`config.mk`:
```
export PLATFORM = ihp-sg13g2
export DESIGN_NAME = call_register
export DESIGN_NICKNAME = d
export VERILOG_FILES = /design/src/rtl/call_register.sv
export SDC_FILE = /design/constraint.sdc
export NUM_CORES = 1
export LEC_CHECK = 0
export BUFFER_PORTS_ARGS = -buffer_cell sg13g2_buf_2
export CORE_MARGIN = 20
export CORE_UTILIZATION = 40
export DETAILED_ROUTE_END_ITERATION = 7
export SYNTH_ARGS = -nofsm -noshare
export SYNTH_HDL_FRONTEND = slang
export SYNTH_SLANG_ARGS = --single-unit
```
`constraint.sdc`:
```
create_clock -name clk -period 2.8 [get_ports clk]
set_input_delay 0 -clock clk [delete_from_list [all_inputs] [get_ports clk]]
set_output_delay 0 -clock clk [all_outputs]
set_load 0.03 [all_outputs]
```
`src/rtl/call_register.sv`:
```
// Elevator call register: synchronizes and debounces the floor and door
// buttons, then latches floor calls until the car services that floor with
// the door open. Button index map: 0..7 floors G..F7, 8 door-open, 9 door-close.
module call_register #(
    // Consecutive stable synchronized samples needed to accept a change (2..15)
    parameter int DB_CYCLES = 4
) (
    input  logic       clk,
    input  logic       rst,
    input  logic [7:0] btn,
    input  logic       btn_open,
    input  logic       btn_close,
    input  logic       door_open,
    input  logic [2:0] floor,
    output logic [7:0] req,
    output logic       inopen,
    output logic       inclose,
    output logic       req_any,
    output logic [3:0] req_count
);

    localparam int         NB      = 10;
    localparam logic [3:0] DB_LAST = 4'(DB_CYCLES - 1);

    logic [NB-1:0]      rawBtn;
    logic [NB-1:0]      sync1_q;
    logic [NB-1:0]      sync2_q;
    logic [NB-1:0]      stable_q;
    logic [NB-1:0]      stable_d;
    logic [NB-1:0][3:0] cnt_q;
    logic [NB-1:0][3:0] cnt_d;
    logic [7:0]         prevStable_q;
    logic [7:0]         req_q;
    logic [7:0]         req_d;
    logic [7:0]         pressEvent;
    logic [7:0]         clearMask;

    assign rawBtn = {btn_close, btn_open, btn};

    // Two-flop synchronizer per button; nothing else touches the raw inputs
    always_ff @(posedge clk or posedge rst) begin
        if (rst) begin
            sync1_q <= '0;
            sync2_q <= '0;
        end else begin
            sync1_q <= rawBtn;
            sync2_q <= sync1_q;
        end
    end

    // Debounce: a disagreeing sample advances the counter, an agreeing one
    // restarts it, and the level flips only after DB_CYCLES disagreeing samples in a row
    always_comb begin
        stable_d = stable_q;
        cnt_d    = cnt_q;
        for (int i = 0; i < NB; i++) begin
            if (sync2_q[i] == stable_q[i]) begin
                cnt_d[i] = '0;
            end else if (cnt_q[i] == DB_LAST) begin
                stable_d[i] = sync2_q[i];
                cnt_d[i]    = '0;
            end else begin
                cnt_d[i] = cnt_q[i] + 4'd1;
            end
        end
    end

    // Debounce counters and accepted stable levels
    always_ff @(posedge clk or posedge rst) begin
        if (rst) begin
            stable_q <= '0;
            cnt_q    <= '0;
        end else begin
            stable_q <= stable_d;
            cnt_q    <= cnt_d;
        end
    end

    // Previous stable floor levels, used to find the one-cycle rising edge
    always_ff @(posedge clk or posedge rst) begin
        if (rst) begin
            prevStable_q <= '0;
        end else begin
            prevStable_q <= stable_q[7:0];
        end
    end

    assign pressEvent = stable_q[7:0] & ~prevStable_q;

    // Servicing the current floor with the door open clears that call, and the
    // clear beats a press arriving in the same cycle
    always_comb begin
        clearMask = '0;
        if (door_open) begin
            clearMask[floor] = 1'b1;
        end
        req_d = (req_q | pressEvent) & ~clearMask;
    end

    // Latched pending calls
    always_ff @(posedge clk or posedge rst) begin
        if (rst) begin
            req_q <= '0;
        end else begin
            req_q <= req_d;
        end
    end

    // Population count of pending calls, straight off the register
    always_comb begin
        req_count = '0;
        for (int i = 0; i < 8; i++) begin
            req_count = req_count + {3'b000, req_q[i]};
        end
    end

    assign req     = req_q;
    assign req_any = |req_q;
    assign inopen  = stable_q[8];
    assign inclose = stable_q[9] & ~stable_q[8];

endmodule

```
==> results of run 1 <==
==> logic make-up after synthesis <==
kind of cell           Yosys count  share of synthesized area
AND/OR/NAND/NOR                123                      0.157
flip-flops                      86                      0.649
AO/OA/AOI/OAI                   39                     0.0578
XOR/XNOR                        38                     0.0850
buffers and inverters           22                     0.0201
multiplexers                    11                     0.0310
==> per-stage QoR <==
stage,instances,area (um2)
after floorplan,319,6490
after global placement,363,6860
after detailed placement,363,6860
after CTS,409,7620
after global routing,409,7620
final,409,7620
==> cell usage in the layout, fill, tap and decap left out, drive strengths merged <==
cell type | synthesis | final
a21o | 1 | 1
nand4 | 2 | 2
o21ai | 8 | 8
nand2b | 7 | 7
a22oi | 7 | 7
nor2b | 5 | 5
xnor2 | 27 | 27
a21oi | 22 | 22
and3 | 1 | 1
inv | 20 | 30
dfrbpq | 86 | 86
or2 | 1 | 1
or3 | 1 | 1
nor3 | 23 | 23
dlygate4sd3 | 0 | 19
nand2 | 16 | 16
nor2 | 49 | 49
a221oi | 1 | 1
mux2 | 11 | 11
buf | 2 | 63
and2 | 2 | 2
nand3 | 12 | 12
xor2 | 11 | 11
nor4 | 4 | 4
==> per-layer routing <==
| layer | global-route usage | wire, um | up-vias |
|---|---|---|---|
| Metal5 | 0 | 0 | - |
| Metal1 | - | - | 1312 |
| Metal3 | 0.0666 | 3600 | 30 |
| Metal4 | 0 | 86 | 0 |
| Metal2 | 0.115 | 4680 | 1018 |
==> area by class of cell <==
class,instances,area [um2]
clock buffer,17,392
clock inverter,10,54.4
fill,861,7770
inverter,20,109
multi-input combinational,211,2150
sequential,86,4210
timing repair buffer,65,700
==> state kept, by name, summed over array words and instances, names as in the netlist <==
name and flops:
req 8, prevStable_q 8, stable_q 10, sync1_q 10, cnt_q 40, sync2_q 10
==> power groups by stage <==
stage                     sequential, W  clock [W]  combinational (W)
after global placement          0.00226          0            0.00112
after global routing            0.00229   0.000809            0.00128
after detailed placement        0.00227          0            0.00114
after floorplan                 0.00229          0           0.000782
final                           0.00225   0.000744            0.00116
after CTS                       0.00226   0.000763            0.00118
==> worst max-delay path: cells and delay by family, from the launching register on <==
family	cells	cell delay, ps
xor+xnor	3	490
buf+inv	3	330
flops	1	260
simple gates	2	310
==> final timing paths <==
check                                startpoint                    to  slack, ps
max                            req[6]$_DFF_PP0_          req_count[1]       1060
min                                      btn[0]  sync1_q[0]$_DFF_PP0_        120
max reg2reg                    req[3]$_DFF_PP0_      req[3]$_DFF_PP0_       1820
min reg2reg                sync1_q[3]$_DFF_PP0_  sync2_q[3]$_DFF_PP0_        190
max in group asynchronous                   rst   cnt_q[35]$_DFF_PP0_       1610
min in group asynchronous                   rst  sync1_q[4]$_DFF_PP0_        370
==> qor.yml, run 1 <==
yosysMostFrequentCell: "dfrbpq_1"
place_hpwl_mm: 6.09
avgViaCountPerCell: 5.77
htreeDepth: 4
yosysTopAreaCell: "dfrbpq_1"
io_buffer_count: 30
fin_setup_tns_ps: 0
synth.cell_area_um2: 6490
synth.net_count: 335
comb_power_share: 0.279
violations: "fanout limit"
cts_hold_buf: 19
cts_tree: "built"
rsz0062_at_grt: "no"
core_um2: 15400
fmax_mhz: 576
drv_fanout: 1
slew_viol_final: 0
antenna_found_initial: 0
grt_max_degree: 17
pre_cts_ws_ps: 1410
finClkSkew_ps: 2.30
grt_pass1_wl_mm: 14.2
power_frac_clock: 0.179
cts.sinks: 86
ys_seq_area_frac: 0.649
die_h_um: 167
power.internal_w: 0.00301
irDropWorstVdd_v: 0.00501
nets: 417
finish.utilization: 0.495
p_sw_w: 0.00114
diodes: 0
grt.total_usage: 0.0440
drt_iter0_markers: 93
cp_common_cell: "xnor2_1"
grt_pass1_vias: 2436
io_pins: 31
worst_slew_pin_slew_ps: 287
cts_max_path_buffers: 2
wl_per_cell_um: 20.4
ys_types: 25
seq_power_share: 0.542
fp.dieW_um: 167
syn_to_final_growth_pct: 17.3
cp_cell_sequence: "inv_1 > xnor2_1 > xnor2_1 > nand4_1 > inv_1 > nor4_1 > xnor2_1 > buf_2"
post-cts-setup-buffer-count: 0
critPathKind: "flop to primary output"
cap_violations: 0
end_kind: "primary output"
slew_headroom: 0.885
hold_path_depth: 2
syn_avg_cell_area_um2: 20.3
hold-worst-slack_ps: 119
antenna_left: 0
startpoint_type: "flop"
status: "complete, but fails checks"
cts_buffers: 17
post_cts_resized: 0
clock_latency_ps: 340
route.detailed.drc: 0
rows: 32
dieArea_um2: 28000
total_power_w: 0.00415
routed_wl_mm: 8.36
synthTopCellsByArea: "dfrbpq_1 65%, xnor2_1 6.0%, nor2_1 5.5%"
via_count: 2360
path_clk_slew_ps: 30
dr.pass1.iters: 4
rr_worst_depth: 4
initial_core_util: 0.422
final.setup.worst_slack_ps: 1060
tap_cells: 0
power_leakage_nw: 530
finalHoldViolCount: 0
synth_warnings: 1
min_period_ps: 1740
required_ps: 2800
arrival_ps: 1740
root_buffer: "buf_4"
syn_inst: 319
crit_fanout: 8
hold_class: "input pin to flop"
synth_common_cells: "86 x dfrbpq_1, 49 x nor2_1, 27 x xnor2_1"
drive_above_1_share: 0.122
setup_violations: 0
fin_crit_sh: 0.620
cp_slowest_cell: "dfrbpq_1"
slowest_delay_ps: 260
synth_seq_cells: 86
synth_ff_type: "dfrbpq_1"
powerDensity_nw_per_um2: 545
synth_top_cell_area_share: 0.649
overflow: 0
p_sw_frac: 0.275
place_congestion: 0.483
(Power assumes the default switching activity.)
==> run 2, diff against run 1 <==
- clock period: 2.8 -> 1.4 ns (I/O delays scaled with it)
==> run 2 against run 1 <==
Against the previous run:
- the flow finishes with violations (fanout limit, setup timing)
- register-to-register slack got worse by 1300 ps
- non-clock buffer count rose by 19
- design area rose by 3.5%
- hold slack gained 9.0 ps
- final cell count increased by 4.6%
- power grew 110%
- wire length rose by 2.5%
- via count is 2.6% higher
- clock skew about the same
- die area is the same
- clock power is 99% higher
- combinational power grew 150%
==> qor.yml, run 2 (same netlist as run 1, synthesis figures left out) <==
status: "complete, but fails checks"
violations: "fanout limit, setup timing"
irDropWorstVdd_v: 0.0448
initial_core_util: 0.422
critPathKind: "flop to primary output"
via_count: 2421
mostFrequentLayoutCells: "83 x dfrbpq_1, 48 x nor2_1, 30 x buf_2, 30 x buf_1, 27 x xnor2_1"
place_hpwl_mm: 6.17
fp.dieW_um: 167
setup_violations: 2
drv_fanout: 1
dp.cells: 368
slew_headroom: 0.913
cts_tree: "built"
cp-endpoint: "req_count[2]"
grt_max_degree: 17
rsz0062_at_grt: "yes"
htreeDepth: 4
end_kind: "primary output"
dieArea_um2: 28000
cp_top_family: "simple AND/OR/NAND/NOR gates"
finish.utilization: 0.512
final.setup.worst_slack_ps: -90.6
syn_to_final_growth_pct: 21.4
slowest_delay_ps: 220
min_period_ps: 1490
largest_reg_flops: 40
slew_viol_final: 0
routed_wl_mm: 8.58
root_buffer: "buf_4"
r2r_slack_ps: 520
drt_iter0_markers: 68
antenna_found_initial: 0
path_depth: 9
fin_cells: 428
cts_max_path_buffers: 2
diodes: 0
r2r-start: "req[2]$_DFF_PP0_"
route.detailed.drc: 0
cts.sinks: 86
path_clk_slew_ps: 30
die_h_um: 167
fillers: 853
finalHoldViolCount: 0
hold-worst-slack_ps: 128
core_um2: 15400
fin_crit_sh: 1.06
cap_violations: 0
wl_per_cell_um: 20.0
nets: 436
mostFrequentLayoutCell: "dfrbpq_1"
power_leakage_nw: 518
rows: 32
io_pins: 31
fin_setup_tns_ps: -178
antenna_left: 0
crit_buf_inv: 2
clock_latency_ps: 330
place_congestion: 0.480
avgViaCountPerCell: 5.66
powerDensity_nw_per_um2: 1120
crit_fanout: 7
rr_worst_depth: 3
grt.total_usage: 0.0439
finClkSkew_ps: 2.32
overflow: 0
pre_cts_ws_ps: 109
startpoint_type: "flop"
grt_pass1_vias: 2468
regMostFlops: "cnt_q"
worstReg2RegEnd: "req[2]$_DFF_PP0_"
cp_slowest_cell: "dfrbpq_2"
io_buffer_count: 30
cts_buffers: 17
fmax_mhz: 671
dr.pass1.iters: 4
startpoint: "req[0]$_DFF_PP0_"
arrival_ps: 1490
tap_cells: 0
required_ps: 1400
worst_slew_pin_slew_ps: 217
cp_common_cell: "a21oi_1"
hold_class: "input pin to flop"
cp_cell_sequence: "buf_1 > and3_1 > o21ai_1 > nor2b_2 > nand3_1 > a21oi_1 > a21oi_1 > or3_1 > buf_4"
drive_above_1_share: 0.161
grt_pass1_wl_mm: 14.3
run 2: cell count changes in the layout (fill, tap and decap cells not counted), moves of 2 or more:
cell,change
buf_8,+2
nor4_2,+3
inv_2,+3
inv_1,-4
dfrbpq_2,+3
buf_4,+3
buf_1,+15
dfrbpq_1,-3
nor4_1,-3
run 2: area by class of cell:
| type | count | area, um2 | share of cell area |
|---|---|---|---|
| inverters | 20 | 120 | 0.0152 |
| multi-input cells | 211 | 2200 | 0.280 |
| flip-flops and latches | 86 | 4220 | 0.535 |
| clock inverters | 10 | 54.4 | 0.00691 |
| clock buffers | 17 | 392 | 0.0497 |
| repair buffers | 84 | 891 | 0.113 |
run 2: metal layers:
layer,global-route usage,routed length (um),up-vias
Metal5,0,0,-
Metal4,0,90,0
Metal3,0.0651,3550,23
Metal2,0.117,4940,1046
Metal1,-,-,1352
run 2: worst min path at each step:
stage / start / to / slack (ps) / cells past startpoint
after floorplan: btn[0] / sync1_q[0]$_DFF_PP0_ / 30 / 0
after global placement: btn[2] / sync1_q[2]$_DFF_PP0_ / 90 / 1
after detailed placement: btn_close / sync1_q[9]$_DFF_PP0_ / 90 / 1
after CTS: btn_open / sync1_q[8]$_DFF_PP0_ / 110 / 2
after global routing: btn_close / sync1_q[9]$_DFF_PP0_ / 90 / 2
final: btn[1] / sync1_q[1]$_DFF_PP0_ / 130 / 2
run 2: stage by stage:
| step | area, um2 | power (W) |
|---|---|---|
| floorplan | 6490 | 0.00614 |
| global placement | 6900 | 0.00680 |
| detailed placement | 6900 | 0.00684 |
| CTS | 7790 | 0.00866 |
| global route | 7880 | 0.00931 |
| finish | 7880 | 0.00885 |
run 2: power breakdown:
part	switching (W)	internal [W]
registers	0.000334	0.00416
logic	0.00149	0.00139
clock network	0.000596	0.000882
total	0.00242	0.00643
run 2: timing repair:
| action | in CTS | in global routing |
|---|---|---|
| setup buffers | 8 | 11 |
| hold endpoints to repair | 19 | 0 |
| gates resized for setup | 16 | 8 |
| endpoints found under the setup margin | 4 | 4 |
| hold buffers | 19 | 0 |
| pin swaps | 7 | 9 |
==> run 3, diff against run 2 <==
--- a/config.mk
+++ b/config.mk
@@ -7,2 +7,3 @@
 export LEC_CHECK = 0
+export ABC_CLOCK_PERIOD_IN_PS = 1400
 export BUFFER_PORTS_ARGS = -buffer_cell sg13g2_buf_2
@@ -11,2 +12,3 @@
 export DETAILED_ROUTE_END_ITERATION = 7
+export REMOVE_ABC_BUFFERS = 1
 export SYNTH_ARGS = -nofsm -noshare
==> constraint.sdc (replaced) <==
create_clock -name clk -period 1.4 [get_ports clk]
set_input_delay 0.14 -clock clk [delete_from_list [all_inputs] [get_ports clk]]
set_output_delay 0.14 -clock clk [all_outputs]
set_load 0.03 [all_outputs]
==> run 3 against run 2 <==
Against the previous run:
- the run still ends with fanout limit, setup timing unresolved
- sequential cell count is the same
- clock skew is essentially flat
- sequential power is essentially flat
- final cell count shrank 0.93%
- critical path type unchanged
- largest power group unchanged
- highest routed layer unchanged
==> qor.yml, run 3 (same netlist as run 1, synthesis figures left out) <==
finClkSkew_ps: 2.13
dr.pass1.iters: 4
grt_max_degree: 17
required_ps: 1260
mostFrequentLayoutCells: "81 x dfrbpq_1, 48 x nor2_1, 36 x buf_2, 31 x buf_1, 29 x inv_1"
clock_latency_ps: 330
wl_per_cell_um: 20.9
status: "complete, but fails checks"
fillers: 851
crit_fanout: 8
antenna_left: 0
fin_setup_tns_ps: -663
io_buffer_count: 30
dp.cells: 376
drt_iter0_markers: 95
worst_slew_pin_slew_ps: 246
placed_cell_area_um2: 6970
irDropWorstVdd_v: 0.0194
drive_above_1_share: 0.172
cts_max_path_buffers: 2
cts_tree: "built"
fin_crit_sh: 1.20
io_pins: 31
end_kind: "primary output"
grt.total_usage: 0.0449
avgViaCountPerCell: 5.86
setup_violations: 4
dieArea_um2: 28000
htreeDepth: 4
largest_reg_flops: 40
diodes: 0
violations: "fanout limit, setup timing"
cap_violations: 0
fp.dieW_um: 167
power_leakage_nw: 525
antenna_found_initial: 0
regMostFlops: "cnt_q"
core_um2: 15400
place_congestion: 0.481
drv_fanout: 1
slowest_delay_ps: 240
rsz0062_at_grt: "yes"
initial_core_util: 0.422
place_hpwl_mm: 6.43
path_clk_slew_ps: 30
cp_cell_sequence: "nor2_2 > a221oi_1 > o21ai_1 > nor4_2 > nand2_1 > o21ai_1 > or3_1 > buf_8"
grt_pass1_wl_mm: 14.6
die_h_um: 167
finalHoldViolCount: 0
finish.utilization: 0.505
fin_cells: 424
root_buffer: "buf_4"
hold_class: "input pin to flop"
startpoint_type: "flop"
critPathKind: "flop to primary output"
total_power_w: 0.00879
final.setup.worst_slack_ps: -280
syn_to_final_growth_pct: 19.8
overflow: 0
slew_headroom: 0.902
cp_common_cell: "o21ai_1"
tap_cells: 0
fin_area_um2: 7770
mostFrequentLayoutCell: "dfrbpq_1"
slew_viol_final: 0
rows: 32
via_count: 2485
routed_wl_mm: 8.88
powerDensity_nw_per_um2: 1130
cp_slowest_cell: "dfrbpq_2"
nets: 432
grt_pass1_vias: 2556
cts_buffers: 17
fmax_mhz: 595
min_period_ps: 1680
arrival_ps: 1540
cts.sinks: 86
route.detailed.drc: 0
[run 3: power by group]
group          switching (W)  total, W  internal (W)
registers           0.000342   0.00451       0.00416
clock network       0.000604   0.00149      0.000882
logic                0.00151   0.00279       0.00128
[run 3: per-stage QoR]
stage / setup WS (ps) / hold WS [ps]
2_1_floorplan: -436 / 172
3_3_place_gp: 62.4 / 184
3_5_place_dp: -17.7 / 184
4_1_cts: -278 / 55.9
5_1_grt: -394 / 52.1
6_report: -280 / 68.6
[run 3: layer usage]
layer | up-vias | track usage | routed length (um)
Metal1 | 1346 | - | -
Metal2 | 1105 | 0.112 | 4870
Metal3 | 34 | 0.0720 | 3870
Metal4 | 0 | 0 | 136
Metal5 | - | 0 | 0
[run 3: worst paths after layout]
| path | start | slack (ps) | depth (start not counted) | endpoint |
|---|---|---|---|---|
| max | req[0]$_DFF_PP0_ | -280 | 8 | req_count[2] |
| min | floor[2] | 70 | 3 | req[1]$_DFF_PP0_ |
| max reg2reg | cnt_q[28]$_DFF_PP0_ | 650 | 3 | stable_q[7]$_DFFE_PP0P_ |
| min reg2reg | sync1_q[3]$_DFF_PP0_ | 190 | 0 | sync2_q[3]$_DFF_PP0_ |
| max in group asynchronous | rst | 880 | 4 | cnt_q[6]$_DFF_PP0_ |
| min in group asynchronous | rst | 130 | 2 | sync1_q[9]$_DFF_PP0_ |
[run 3: worst max-delay path: cells and delay by family, from the launching register on]
kind | cells | cell delay (ps)
compound gates | 3 | 390
simple gates | 4 | 480
buf+inv | 1 | 80
flops | 1 | 240
[run 3: timing repair]
item | 4_1_cts | 5_1_grt
setup endpoints to repair | 4 | 4
setup buffers | 8 | 20
resized for setup | 12 | 11
hold endpoints to repair | 10 | 0
cloned | 0 | 0
pin swaps | 9 | 12
hold buffers | 10 | 0
[run 3: layout make-up]
cell class,instances,area (um2),share of cell area
Sequential cell,86,4220,0.543
Clock inverter,10,54.4,0.00700
Inverter,20,111,0.0142
Multi-Input combinational cell,211,2210,0.284
Clock buffer,17,392,0.0504
Timing Repair Buffer,80,786,0.101
